## config.mk

```make
export PLATFORM = asap7
export DESIGN_NAME = pcm_dac_tx_flat
export DESIGN_NICKNAME = d
export VERILOG_FILES = /design/src/rtl/pcm_dac_tx_if.sv /design/src/rtl/pcm_dac_tx.sv /design/src/flat_wrapper.sv
export SDC_FILE = /design/constraint.sdc
export NUM_CORES = 1
export LEC_CHECK = 0
export ABC_CLOCK_PERIOD_IN_PS = 300
export BUFFER_PORTS_ARGS = -buffer_cell BUFx2_ASAP7_75t_R
export CORE_MARGIN = 1.5
export CORE_UTILIZATION = 51
export CORNER = TC
export CTS_CLUSTER_DIAMETER = 15
export DETAILED_ROUTE_END_ITERATION = 10
export PLACE_DENSITY = 0.78
export SYNTH_ARGS = -nofsm -noshare
export SYNTH_HDL_FRONTEND = slang
export SYNTH_SLANG_ARGS = --single-unit
```

## constraint.sdc

```tcl
# times in ps, capacitances in fF
create_clock -name clk -period 300 [get_ports clk]
set_input_delay 0 -clock clk [delete_from_list [all_inputs] [get_ports clk]]
set_output_delay 0 -clock clk [all_outputs]
set_load 2 [all_outputs]
```

## src/rtl/pcm_dac_tx_if.sv

```systemverilog
// Sample handshake between the voice mixer (master) and the I2S transmitter (slave).
interface pcm_dac_tx_if #(
  parameter int unsigned SAMPLE_BITS = 18
);
  logic [SAMPLE_BITS-1:0] sample_in;
  logic                   sample_valid;
  logic                   sample_ready;

  modport master (output sample_in, output sample_valid, input sample_ready);
  modport slave  (input sample_in, input sample_valid, output sample_ready);
endinterface

```

## src/rtl/pcm_dac_tx.sv

```systemverilog
// Mono 18-bit offset-binary samples to a stereo I2S DAC (BCLK/LRCK/SDATA), one-entry holding reg.
// Optional saturating underrun counter: define PCM_TX_UNDERRUN_CNT_EN.
module pcm_dac_tx #(
  parameter int unsigned CLK_DIV     = 4,
  parameter int unsigned SLOT_BITS   = 32,
  parameter int unsigned SAMPLE_BITS = 18
) (
  input  logic              clk,
  input  logic              rst,
  pcm_dac_tx_if.slave       smp,
  output logic              frame_strobe,
  output logic              underrun,
  output logic [15:0]       underrun_cnt,
  output logic              dac_bclk,
  output logic              dac_lrck,
  output logic              dac_sdata
);

  localparam int unsigned DivW = (CLK_DIV > 2) ? $clog2(CLK_DIV) : 1;
  localparam int unsigned BitW = $clog2(2 * SLOT_BITS);
  localparam int unsigned SelW = $clog2(SAMPLE_BITS);

  logic [DivW-1:0]        div_cnt_q, div_cnt_d;
  logic [BitW-1:0]        bit_cnt_q, bit_cnt_d;
  logic                   bclk_q, bclk_d;
  logic                   lrck_q, lrck_d;
  logic                   sdata_q, sdata_d;
  logic                   strobe_q, strobe_d;
  logic                   underrun_q, underrun_d;
  logic                   hold_full_q, hold_full_d;
  logic [SAMPLE_BITS-1:0] hold_q, hold_d;
  logic [SAMPLE_BITS-1:0] frame_q, frame_d;

  logic                   div_wrap, fall, load, accept, sdata_nxt;
  logic [BitW-1:0]        bit_nxt, pos;
  logic [SelW-1:0]        sel;
  logic [SAMPLE_BITS-1:0] tx_word;

  assign smp.sample_ready = !hold_full_q && !rst;

  always_comb begin
    div_wrap  = (div_cnt_q == DivW'(CLK_DIV - 1));
    div_cnt_d = div_wrap ? '0 : div_cnt_q + 1'b1;
    bclk_d    = div_wrap ? ~bclk_q : bclk_q;
    fall      = div_wrap && bclk_q;

    bit_nxt   = (bit_cnt_q == BitW'(2 * SLOT_BITS - 1)) ? '0 : bit_cnt_q + 1'b1;
    bit_cnt_d = fall ? bit_nxt : bit_cnt_q;
    load      = fall && (bit_nxt == '0);

    // Offset binary to two's complement; data lags the slot start by one BCLK.
    tx_word   = {~frame_q[SAMPLE_BITS-1], frame_q[SAMPLE_BITS-2:0]};
    pos       = (bit_nxt >= BitW'(SLOT_BITS)) ? bit_nxt - BitW'(SLOT_BITS) : bit_nxt;
    sel       = SelW'(SAMPLE_BITS - 32'(pos));
    sdata_nxt = ((pos != '0) && (pos <= BitW'(SAMPLE_BITS))) ? tx_word[sel] : 1'b0;

    lrck_d     = fall ? (bit_nxt >= BitW'(SLOT_BITS)) : lrck_q;
    sdata_d    = fall ? sdata_nxt : sdata_q;
    strobe_d   = load;
    underrun_d = load && !hold_full_q;

    accept      = smp.sample_valid && smp.sample_ready;
    hold_full_d = hold_full_q;
    hold_d      = hold_q;
    frame_d     = frame_q;
    if (load && hold_full_q) begin
      frame_d     = hold_q;
      hold_full_d = 1'b0;
    end
    if (accept) begin
      hold_d      = smp.sample_in;
      hold_full_d = 1'b1;
    end
  end

  always_ff @(posedge clk) begin
    if (rst) begin
      div_cnt_q   <= '0;
      bit_cnt_q   <= '0;
      bclk_q      <= 1'b0;
      lrck_q      <= 1'b0;
      sdata_q     <= 1'b0;
      strobe_q    <= 1'b0;
      underrun_q  <= 1'b0;
      hold_full_q <= 1'b0;
      hold_q      <= '0;
      frame_q     <= {1'b1, {(SAMPLE_BITS-1){1'b0}}};
    end else begin
      div_cnt_q   <= div_cnt_d;
      bit_cnt_q   <= bit_cnt_d;
      bclk_q      <= bclk_d;
      lrck_q      <= lrck_d;
      sdata_q     <= sdata_d;
      strobe_q    <= strobe_d;
      underrun_q  <= underrun_d;
      hold_full_q <= hold_full_d;
      hold_q      <= hold_d;
      frame_q     <= frame_d;
    end
  end

`ifdef PCM_TX_UNDERRUN_CNT_EN
  logic [15:0] ucnt_q, ucnt_d;

  always_comb begin
    ucnt_d = ucnt_q;
    if (underrun_d && (ucnt_q != 16'hFFFF)) ucnt_d = ucnt_q + 16'd1;
  end

  always_ff @(posedge clk) begin
    if (rst) ucnt_q <= '0;
    else     ucnt_q <= ucnt_d;
  end

  assign underrun_cnt = ucnt_q;
`else
  assign underrun_cnt = '0;
`endif

  assign frame_strobe = strobe_q;
  assign underrun     = underrun_q;
  assign dac_bclk     = bclk_q;
  assign dac_lrck     = lrck_q;
  assign dac_sdata    = sdata_q;

endmodule

```

## src/flat_wrapper.sv

```systemverilog
// flat-port wrapper written by rule: the top's interface ports become plain ports
module pcm_dac_tx_flat 
#(
  parameter int unsigned CLK_DIV     = 4,
  parameter int unsigned SLOT_BITS   = 32,
  parameter int unsigned SAMPLE_BITS = 18
)
  (clk, rst, frame_strobe, underrun, underrun_cnt, dac_bclk, dac_lrck, dac_sdata, smp_sample_in, smp_sample_valid, smp_sample_ready);
  pcm_dac_tx_if #(.SAMPLE_BITS(SAMPLE_BITS)) smp_i ();
  input  logic clk;
  input  logic rst;
  output logic frame_strobe;
  output logic underrun;
  output logic [15:0] underrun_cnt;
  output logic dac_bclk;
  output logic dac_lrck;
  output logic dac_sdata;
  input wire logic [$bits(smp_i.sample_in)-1:0] smp_sample_in;
  input wire logic [$bits(smp_i.sample_valid)-1:0] smp_sample_valid;
  output wire logic [$bits(smp_i.sample_ready)-1:0] smp_sample_ready;
  assign smp_i.sample_in = smp_sample_in;
  assign smp_i.sample_valid = smp_sample_valid;
  assign smp_sample_ready = smp_i.sample_ready;
  pcm_dac_tx #(.CLK_DIV(CLK_DIV), .SLOT_BITS(SLOT_BITS), .SAMPLE_BITS(SAMPLE_BITS)) u_core (.clk(clk), .rst(rst), .smp(smp_i), .frame_strobe(frame_strobe), .underrun(underrun), .underrun_cnt(underrun_cnt), .dac_bclk(dac_bclk), .dac_lrck(dac_lrck), .dac_sdata(dac_sdata));
endmodule
```

After elaboration in Yosys (flattened, before gate mapping)
Cells that the tools add are included.
Widths: inputs -> output; s select.
{"block": "op_classes", "add_sub_neg": 4, "order_cmp": 3, "n_eq_ne": 2, "mux": 7, "bitwise_logic": 2, "n_reduce_logical": 13}
{"op": "$mux 6", "count": 2}
{"op": "$logic_and 1x1->1", "count": 7}
{"op": "$add 6x1->6 const B", "count": 1}
{"op": "$eq 6x6->1 const B", "count": 1}
{"op": "$ge 6x6->1 const B", "count": 1}
{"op": "$le 6x5->1 const B", "count": 1}
{"op": "$logic_not 6->1", "count": 1}
{"op": "$lt 5x6->1 const B", "count": 1}
{"op": "$reduce_bool 6->1", "count": 1}
{"op": "$sub 6x6->6 const B", "count": 1}
{"op": "$bmux 1 s5", "count": 1}
{"op": "$sub 5x5->5 const A", "count": 1}
{"op": "$mux 1", "count": 4}
{"op": "$add 2x1->2 const B", "count": 1}
{"op": "$eq 2x2->1 const B", "count": 1}
{"op": "$logic_not 1->1", "count": 2}
{"op": "$not 1->1", "count": 2}
{"op": "$reduce_bool 2->1", "count": 1}
{"op": "$reduce_or 2->1", "count": 1}
{"block": "totals", "register_bits": 50, "inputBits": 21, "output_inout_bits": 22, "word_cells": 41}

Logic depth before layout (Yosys ltp)
Gate-level depths: netlist of the first run.
{"block": "logic_depth", "depth_word": 8, "depth_mapped": 7, "mapped_depth_nobuf": 5}

Worst setup path after synthesis of the first run
No wires, ideal clock.
{"block": "synth_path", "path_type": "register to register", "from": "reg u_core.bit_cnt_q[0]", "to": "reg u_core.frame_q[10]", "setup_time_ps": 20.1, "arrival_ps": 293.8, "required_time_ps": 279.9, "slack_ps": -14.0, "stages_incl_launch_ff": 6, "n_path_buf": 1, "period_less_slack_ps": 314.0, "path_cell_list": "DFFHQNx1 -> OR5x1 -> OR5x2 -> NOR2x2 -> BUFx2 -> OA211x2"}
{"block": "synth_via", "elab_chain_cells": 5, "elab_cells_between_ends": 6, "classes_between": "1 x add/sub; 1 x eq/ne; 1 x mux; 3 x reduce/logical"}
{"element": "from (decl)", "line": "pcm_dac_tx.sv:24", "source": "logic [BitW-1:0] bit_cnt_q, bit_cnt_d;"}
{"element": "from (signal assigned)", "line": "pcm_dac_tx.sv:90", "source": "bit_cnt_q <= bit_cnt_d;"}
{"element": "$add 6x1->6 / $eq 6x6->1 (equally long branches)", "line": "pcm_dac_tx.sv:47", "source": "bit_nxt = (bit_cnt_q == BitW'(2 * SLOT_BITS - 1)) ? '0 : bit_cnt_q + 1'b1;"}
{"element": "$mux 6 (*)", "line": "pcm_dac_tx.sv:47"}
{"element": "$logic_not 6->1 (*)", "line": "pcm_dac_tx.sv:49", "source": "load = fall && (bit_nxt == '0);"}
{"element": "$logic_and 1x1->1 (*)", "line": "pcm_dac_tx.sv:49"}
{"element": "$logic_and 1x1->1 (*)", "line": "pcm_dac_tx.sv:66", "source": "if (load && hold_full_q) begin"}
{"element": "to (signal assigned)", "line": "pcm_dac_tx.sv:87", "source": "frame_q <= {1'b1, {(SAMPLE_BITS-1){1'b0}}};"}
{"element": "to (signal assigned)", "line": "pcm_dac_tx.sv:98", "source": "frame_q <= frame_d;"}
{"element": "to (decl)", "line": "pcm_dac_tx.sv:32", "source": "logic [SAMPLE_BITS-1:0] frame_q, frame_d;"}
Mark *: on every way between the ends. The rest lies on a longest branch, timed or not.
A chain may end at the register's enable or synchronous reset.

Worst setup path in the final report of the first run
{"block": "layout_path", "from": "reg u_core.bit_cnt_q[1]", "to": "reg u_core.frame_q[15]"}
Same word-level chain as after synthesis.

==> results.md, run 1 <==
* MaxCap Viol Count at 0
* LEAKAGE at roughly 38 nW
* Share of power burned in registers at 0.612
* Nets at around 370
* Slew headroom at 0.715
* CP delay by family, top: simple AND/OR/NAND/NOR gates
* Routed M4 length at about 46 µm
* Slowest CP cell: DFFHQNx1
* Routed Antenna Nets at 0
* Yosys Warn Count at 1
* Sequential fraction of the synthesis area at 0.444
* # clock sinks at about 50
* Int Pwr at 0.251 mW
* Syn-to-layout area delta at 23.5%
* GRT Total Usage at 0.0581
* Die Area at 120 µm²
* CP bufs+invs at 1
* Synthesized instance count at 267
* Adder-Cell Fraction of Synth Area at 0
* WP data arrival at between 300 and 400 ps
* Ports at 43
* RSZ-0062 raised after global routing: no
* Final hold viol count at 0
* Critical Path Start Type: register
* Largest net degree at the start of global routing at 37
* Slew @ Worst Pin at 91.2 ps
* Drt via density at approximately 5.7
* Pwr dens at 8380 nW/µm²
* Root buf cell: BUFx2
* Num CTS Buffers at 5
* Die width at between 10 and 15 µm
* Hold Crit Endpoint: u_core.hold_full_q$_SDFFE_PP0P_
* Distinct cells, synth at 23
* WL/cell at 1.34 µm
* Switching pwr at 0.0824 mW
* Critical path class: reg -> reg
* RR Endpoint: u_core.frame_q[15]$_SDFFE_PP0P_
* Clk_skew at 5.87 ps
* Post-CTS Resized at 0
* First-pass GRT wire length at 943 µm
* Die extent in y at roughly 11 µm
* WP data required at 356 ps
* Register area at 14.3 µm²
* FF-to-FF setup slack at 15 ps
* Htree depth at 2
* Hold depth at 4
* DR top layer: M5
* DPL Wire Length at 360 µm
* Multi-input combinational cell area at roughly 13 µm²
* Setup TNS at 0 ps
* Clock power frac at 0.263
* Max Root-Sink Buffers at 2
* Critical Path Fanout Max at 35
* Simple-gate area share of the yosys netlist at 0.220
* M3 wire length at 271 µm
* Synth area leader: DFFHQNx1
* Detailed Route WL at 549 µm
* Clk Latency, worst-skew pair at 57 ps
* Xor/xnor share of the synthesized area at 0.0149
* Vias in the first global route at 2283
* Final min period at around 280 ps
* Number of synthesized register bits at a little under 50
* # rows at 28
* Number of diodes at 0
* Peak VDD IR at 2020 µV
* HP Start: smp_sample_valid
* Hold_ws at 3.07 ps
* Placer Congestion at 0.519
* Crit-path cells: OR5x1 > OR5x2 > NOR2x2 > BUFx6f > NAND2x1 > OA211x2
* Detailed Routing Iterations Pass 1 at 4
* Ranking of synthesized cells by area: DFFHQNx1, OA211x2, NAND2x1
* Final period utilization at 0.950
* DP Worst Slack at approximately 26 ps
* Post-synthesis compound-gate area fraction at 0.181
* CTS tree: done
* Status: complete, no violations
* Sw frac at 0.247
* Slowest stage delay, CP at around 61 ps
* Fillers at 293
* Mean Syn Cell Area at 0.121 µm²
* Number of I/O port buffers at 26
* Via count at 2319
* Mapped cell area at 32.2 µm²
* Critical path endpoint category: register
* Worst-path clk slew at 43 ps
* Achievable Freq at 3510 MHz
* Gate power share at 0.125
* Max-slew violations at 0
* WL M2 at 206 µm
* DRT iter0 DRCs at 49
* Core Footprint at approximately 60 µm²
* Slack of the critical path at 15.1 ps
* Congestion Overflow GR at 0
* R2R cell count at 6
* DR DRC count at 0
* Hold Path Class: in -> reg
* FF-to-FF Start: u_core.bit_cnt_q[1]$_SDFFE_PP0P_
* Largest family of logic cells by synthesized area: simple AND/OR/NAND/NOR gates
* Starting Density at 0.540
* Top cell type's share of synthesized area at 0.444
* Setup Viol. Count Final at 0
* Share of cells above drive strength 1 at 0.405
## synth_stat cells (all sizes together)
cell    count
BUF        31
XNOR2       1
OR3        22
AOI21       2
AND3        9
TIELO       1
NOR2        2
INV        48
AND2        9
AO21       25
OR2         4
DFFHQN     49
OR4         2
AO32        1
OR5         2
XOR2        2
OA211      23
OAI21       4
AO22        1
NAND2      29
## registers in the layout (all words and copies together) (netlist names)
signal / flops
u_core.hold_q: 18
u_core.hold_full_q: 1
u_core.underrun: 1
u_core.dac_sdata: 1
u_core.bit_cnt_q: 5
u_core.dac_lrck: 1
u_core.div_cnt_q: 2
u_core.dac_bclk: 1
u_core.frame_q: 18
u_core.frame_strobe: 1
## tightest hold or removal path, stage by stage
cell	delay, ps
BUFx2	15
BUFx2	18
BUFx2	17
OA211x2	29
## per-layer routing
layer / track usage / up-vias
M7: 0 / -
M6: 0 / 0
M5: 0.0242 / 0
M4: 0.0251 / 27
M3: 0.124 / 111
M2: 0.109 / 1184
M1: - / 997
## stage by stage
stage / instances / utilization / instance area [µm²] / power (mW)
after floorplan: 282 / - / 32.9 / 0.236
after global placement: 344 / 0.587 / 35.0 / 0.240
after detailed placement: 344 / 0.587 / 35.0 / 0.240
after CTS: 409 / 0.668 / 39.8 / 0.332
after global routing: 409 / 0.668 / 39.8 / 0.342
final: 409 / 0.668 / 39.8 / 0.333
## cell usage in the layout, fill, tap and decap left out, types with 2 or more instances in the layout
cell type and n:
BUFx2 89, AND2x2 9, TIELOx1 16, OR3x1 22
AND3x1 9, OAI21x1 4, NAND2x1 29, INVx1 48
XOR2x2 2, OR4x1 2, AOI21x1 2, OR2x2 4
AO21x1 25, DFFHQNx1 49, OA211x2 23, BUFx3 10
## repair_timing
action                    in CTS  in global routing
hold endpoints to repair      21                  0
hold buffers                  57                  0
setup buffers                  0                  0
## cells by family after synthesis
kind of cell | count (synthesis)
buf+inv | 79
simple gates | 79
flops | 49
xor+xnor | 3
other cells | 1
compound gates | 56
## how the worst max path moves through the flow
| stage | cells after the start | end | start | slack (ps) |
|---|---|---|---|---|
| global placement | 5 | u_core.frame_q[12]$_SDFFE_PP0P_ | u_core.div_cnt_q[0]$_SDFF_PP0_ | 30 |
| detailed placement | 6 | u_core.frame_q[15]$_SDFFE_PP0P_ | u_core.bit_cnt_q[1]$_SDFFE_PP0P_ | 26 |
| global route | 6 | u_core.frame_q[15]$_SDFFE_PP0P_ | u_core.bit_cnt_q[1]$_SDFFE_PP0P_ | 11 |
| floorplan | 6 | u_core.frame_q[10]$_SDFFE_PP0P_ | u_core.bit_cnt_q[1]$_SDFFE_PP0P_ | 0.7 |
| CTS | 6 | u_core.frame_q[15]$_SDFFE_PP0P_ | u_core.bit_cnt_q[1]$_SDFFE_PP0P_ | 19 |
| finish | 6 | u_core.frame_q[15]$_SDFFE_PP0P_ | u_core.bit_cnt_q[1]$_SDFFE_PP0P_ | 15 |
## power by group through the flow
stage	registers (mW)	logic, mW	clock network (mW)
after global routing	0.204	0.0439	0.0933
final	0.204	0.0417	0.0876
after floorplan	0.213	0.0232	0
after detailed placement	0.213	0.0275	0
after global placement	0.213	0.0272	0
after CTS	0.204	0.0408	0.0876
## layout make-up
cell class                 count  share of cell area
clock buffer                   7              0.0139
clock inverter                 1             0.00183
inverter                      48              0.0528
multi-input combinational    138               0.336
sequential                    49               0.359
tap                           56              0.0410
tie                           16              0.0176
timing repair buffer          94               0.178
Power figures use the tool's default switching activity.
==> inputs of run 2 (changes only) <==
--- a/config.mk
+++ b/config.mk
@@ -7,12 +7,13 @@
 export LEC_CHECK = 0
 export ABC_CLOCK_PERIOD_IN_PS = 300
 export BUFFER_PORTS_ARGS = -buffer_cell BUFx2_ASAP7_75t_R
-export CORE_MARGIN = 1.5
+export CORE_MARGIN = 0.75
 export CORE_UTILIZATION = 51
 export CORNER = TC
 export CTS_CLUSTER_DIAMETER = 15
 export DETAILED_ROUTE_END_ITERATION = 10
 export PLACE_DENSITY = 0.78
+export SETUP_SLACK_MARGIN = 40.0
 export SYNTH_ARGS = -nofsm -noshare
 export SYNTH_HDL_FRONTEND = slang
 export SYNTH_SLANG_ARGS = --single-unit
==> results.md, run 2 (synthesized netlist as in run 1, its figures left out) <==
* Clk Latency, worst-skew pair at 57 ps
* Critical Path Start Type: register
* Core Footprint at 62.2 µm²
* Critical Path Fanout Max at 17
* Congestion Overflow GR at 0
* Critical path class: reg -> reg
* Detailed Route WL at 525 µm
* CP delay by family, top: simple AND/OR/NAND/NOR gates
* Status: complete, no violations
* DRT iter0 DRCs at 55
* Setup Viol. Count Final at 0
* Number of diodes at 0
* Starting Density at 0.518
* WL/cell at 1.27 µm
* RSZ-0062 raised after global routing: yes
* Share of power burned in registers at 0.558
* Peak VDD IR at 2130 µV
* Final hold viol count at 0
* GRT Total Usage at 0.0754
* Clk_skew at between 5 and 6 ps
* Max Root-Sink Buffers at 2
* WP data required at 357 ps
* Critical path endpoint category: register
* First-pass GRT wire length at roughly 880 µm
* Gate power share at 0.114
* # clock sinks at 49
* Final period utilization at 0.910
* CTS tree: done
* Largest regs: u_core.frame_q x18, u_core.hold_q x18, u_core.bit_cnt_q x5
* Number of I/O port buffers at 26
* Placer Congestion at 0.530
* Switching pwr at roughly 0.085 mW
* LEAKAGE at around 40 nW
* Final min period at 273 ps
* Int Pwr at 0.281 mW
* Achievable Freq at 3660 MHz
* Ports at 43
* Crit-path cells: OR5x1 > OR5x2 > NOR2x2 > BUFx6f > NAND2x1 > OA211x2
* Slowest CP cell: DFFHQNx1
* Syn-to-layout area delta at 26.5%
* Slowest stage delay, CP at 63 ps
* DP Worst Slack at 21.9 ps
* Max-slew violations at 0
* Die extent in y at roughly 9.4 µm
* Nets at roughly 380
* Hold Path Class: in -> reg
* Via count at ~2300
* WP data arrival at 330 ps
* Most common library cell in the layout ignoring fill and taps: BUFx2
* Slew headroom at 0.700
* Routed Antenna Nets at 0
* DR DRC count at 0
* CP bufs+invs at 1
* Sw frac at 0.232
* Worst-path clk slew at 44 ps
* Slew @ Worst Pin at around 96 ps
* Root buf cell: BUFx2
* Die Area at 89.2 µm²
* # rows at 29
* Most frequent cells in the layout: BUFx2, DFFHQNx1, INVx1, NAND2x1, AO21x1
* Pwr dens at 8970 nW/µm²
* MaxCap Viol Count at 0
* DPL Wire Length at just over 300 µm
* Setup TNS at 0 ps
* Clock power frac at 0.328
* Share of cells above drive strength 1 at 0.412
* Detailed Routing Iterations Pass 1 at 3
* Die width at between 9 and 10 µm
* Layout Utilization at 0.655
* Slack of the critical path at 27.0 ps
* Htree depth at 2
* Num CTS Buffers at 5
* Vias in the first global route at 2210
* Largest net degree at the start of global routing at 37
* Drt via density at between 5 and 6
[run 2: cell count changes in the layout (fill, tap and decap cells not counted)]
cell / change
BUFx12f: +1
BUFx3: +3
BUFx24: +1
BUFx2: -1
[run 2: repair_timing]
action | CTS | global route
resized for setup | 3 | 0
pin swaps | 0 | 1
setup buffers | 1 | 4
endpoints found under the hold margin | 21 | 0
endpoints found under the setup margin | 19 | 19
cloned | 1 | 0
hold buffers | 57 | 0
[run 2: power groups by stage]
| stage | Combinational [mW] | Clock (mW) | Sequential, mW |
|---|---|---|---|
| after floorplan | 0.0232 | 0 | 0.213 |
| after global placement | 0.0267 | 0 | 0.213 |
| after detailed placement | 0.0269 | 0 | 0.213 |
| after CTS | 0.0407 | 0.121 | 0.204 |
| after global routing | 0.0439 | 0.125 | 0.204 |
| final | 0.0416 | 0.120 | 0.204 |
[run 2: worst min-delay path, cell delays in order]
cell,delay [ps]
BUFx2,15
BUFx2,18
BUFx2,17
OA211x2,30
[run 2: metal layers]
metal,GRT usage,vias up,routed length [µm]
M1,-,1005,-
M2,0.160,1194,218
M3,0.157,99,259
M4,0.0273,23,33
M5,0.0218,0,14
M6,0,0,0
M7,0,-,0
[run 2: worst paths after layout]
path	from	end	slack (ps)	depth (start not counted)
hold / removal	smp_sample_valid	u_core.hold_full_q$_SDFFE_PP0P_	3	4
setup reg to reg	u_core.bit_cnt_q[1]$_SDFFE_PP0P_	u_core.frame_q[1]$_SDFFE_PP0P_	27	6
hold reg to reg	u_core.hold_q[17]$_SDFFE_PP0P_	u_core.frame_q[17]$_SDFFE_PP1P_	67	2
setup / recovery	u_core.bit_cnt_q[1]$_SDFFE_PP0P_	u_core.frame_q[1]$_SDFFE_PP0P_	27	6
[run 2: area by class of cell]
class / instances / area [µm²]
inverter: 48 / 2.10
tap: 58 / 1.69
fill: 325 / 21.4
multi-input combinational: 138 / 13.4
clock inverter: 1 / 0.0729
sequential: 49 / 14.3
timing repair buffer: 98 / 7.60
clock buffer: 7 / 0.919
tie: 16 / 0.700
[run 2: metrics by stage]
stage          hold WS [ps]  cell area, µm²  total power, mW  instances
6_report               3.40            40.7            0.365        415
5_1_grt               0.735            40.7            0.373        415
4_1_cts                2.12            40.4            0.365        411
3_5_place_dp           25.0            34.9            0.240        344
3_3_place_gp           24.8            34.9            0.240        344
2_1_floorplan          8.20            32.9            0.236        282
==> inputs of run 3 (changes only) <==
--- a/config.mk
+++ b/config.mk
@@ -13,7 +13,7 @@
 export CTS_CLUSTER_DIAMETER = 15
 export DETAILED_ROUTE_END_ITERATION = 10
 export PLACE_DENSITY = 0.78
-export SETUP_SLACK_MARGIN = 40.0
+export SETUP_SLACK_MARGIN = 10.0
 export SYNTH_ARGS = -nofsm -noshare
 export SYNTH_HDL_FRONTEND = slang
 export SYNTH_SLANG_ARGS = --single-unit
==> results.md, run 3 (synthesized netlist as in run 1, its figures left out) <==
* WL M2 at 204 µm
* Detailed Routing Iterations Pass 1 at 4
* Final min period at 277 ps
* Setup TNS at 0 ps
* Slowest stage delay, CP at 61 ps
* Clk Latency, worst-skew pair at 58 ps
* Setup Viol. Count Final at 0
* Worst-path clk slew at between 40 and 50 ps
* Die extent in y at 9.45 µm
* Design area at 40.9 µm²
* DR DRC count at 0
* Detailed Route WL at 501 µm
* Routed M4 length at 39 µm
* Critical path class: reg -> reg
* Vias in the first global route at 2195
* Most common library cell in the layout ignoring fill and taps: BUFx2
* Hold_ws at 4.72 ps
* Placed Instance Area at 35.1 µm²
* Routed Antenna Nets at 0
* CP delay by family, top: simple AND/OR/NAND/NOR gates
* Htree depth at 2
* WP data required at approximately 360 ps
* Die Area at 89.2 µm²
* Multi-input combinational cell area at about 13 µm²
* Num CTS Buffers at 5
* GRT Total Usage at 0.0740
* LEAKAGE at 40.4 nW
* DPL Wire Length at 310 µm
* Layout Utilization at 0.658
* Most frequent cells in the layout: BUFx2, DFFHQNx1, INVx1, NAND2x1, AO21x1
* Final hold viol count at 0
* Slack of the critical path at 22.7 ps
* Share of cells above drive strength 1 at 0.412
* Slowest CP cell: DFFHQNx1
* Final std cells w/o fill at 415
* # clock sinks at 49
* Gate power share at 0.106
* Nets at ~380
* Number of I/O port buffers at 26
* Crit-path cells: OR5x1 > OR5x2 > NOR2x2 > BUFx6f > NAND2x1 > OA211x2
* Largest regs: u_core.frame_q x18, u_core.hold_q x18, u_core.bit_cnt_q x5
* Slew @ Worst Pin at 95.3 ps
* Critical path endpoint category: register
* Clock power frac at 0.377
* Fillers at 340
* Max-slew violations at 0
* Register area at roughly 14 µm²
* WP data arrival at 334 ps
* MaxCap Viol Count at 0
* Congestion Overflow GR at 0
* CP bufs+invs at 1
* Hold Path Class: in -> reg
* Power Total at ~0.39 mW
* Clk_skew at approximately 6.5 ps
* M3 wire length at 245 µm
* Status: complete, no violations
* Largest net degree at the start of global routing at 37
* Share of power burned in registers at 0.518
* WL/cell at 1.21 µm
* Critical Path Fanout Max at 20
* Slew headroom at 0.702
* Pwr dens at 9630 nW/µm²
* CTS tree: done
* Placer Congestion at approximately 0.53
* Syn-to-layout area delta at 26.9%
* Root buf cell: BUFx2
* Placed insts at approximately 350
* DP Worst Slack at approximately 10 ps
* # rows at 29
* Switching pwr at 0.0846 mW
* Post-CTS Resized at 0
* Final period utilization at 0.924
* Starting Density at 0.518
* Achievable Freq at approximately 3600 MHz
* Die width at 9.45 µm
* Critical Path Start Type: register
* Sw frac at 0.215
* RSZ-0062 raised after global routing: no
* Number of diodes at 0
* Max Root-Sink Buffers at 2
* Ports at 43
* DRT iter0 DRCs at 65
* Int Pwr at 0.309 mW
* Drt via density at 5.49
* Via count at 2277
* Core Footprint at 62.2 µm²
* Peak VDD IR at 2620 µV
* First-pass GRT wire length at 868 µm
-- run 3: changes by cell type in the layout (fill, tap and decap cells not counted) --
cell,before,now
BUFx12f,1,0
BUFx24,1,2
BUFx3,13,14
INVx3,1,0
BUFx2,88,89
BUFx4f,1,0
-- run 3: worst paths after layout --
check	startpoint	to	slack, ps	cells past startpoint
worst max-delay path	u_core.div_cnt_q[1]$_SDFF_PP0_	u_core.frame_q[11]$_SDFFE_PP0P_	23	6
worst max register to register	u_core.div_cnt_q[1]$_SDFF_PP0_	u_core.frame_q[11]$_SDFFE_PP0P_	23	6
worst min-delay path	smp_sample_valid	u_core.hold_full_q$_SDFFE_PP0P_	5	4
worst min register to register	u_core.dac_lrck$_SDFFE_PP0P_	u_core.dac_lrck$_SDFFE_PP0P_	68	2
-- run 3: what timing repair did --
action,in CTS,in global routing
endpoints found under the hold margin,23,0
endpoints found under the setup margin,14,14
hold buffers,57,0
setup buffers,1,3
-- run 3: cell type report --
type / count / area share
flip-flops and latches: 49 / 0.350
inverters: 48 / 0.0514
multi-input cells: 138 / 0.327
well taps: 58 / 0.0414
repair buffers: 98 / 0.182
clock buffers: 8 / 0.0321
tie cells: 16 / 0.0171
-- run 3: power groups by stage --
stage | sequential, mW | combinational, mW | clock (mW)
2_1_floorplan | 0.213 | 0.0232 | 0
3_3_place_gp | 0.213 | 0.0267 | 0
3_5_place_dp | 0.213 | 0.0270 | 0
4_1_cts | 0.204 | 0.0407 | 0.150
5_1_grt | 0.204 | 0.0438 | 0.155
6_report | 0.204 | 0.0417 | 0.148
-- run 3: routing by layer --
| layer | up-vias | share of wire | GRT usage |
|---|---|---|---|
| M1 | 1005 | - | - |
| M2 | 1150 | 0.41 | 0.161 |
| M3 | 99 | 0.49 | 0.151 |
| M4 | 23 | 0.078 | 0.0283 |
| M5 | 0 | 0.026 | 0.0189 |
| M6 | 0 | 0 | 0 |
| M7 | - | 0 | 0 |
-- run 3: tightest hold or removal path, cell delays in order --
cell	delay [ps]
BUFx2	15
BUFx2	18
BUFx2	18
OA211x2	30
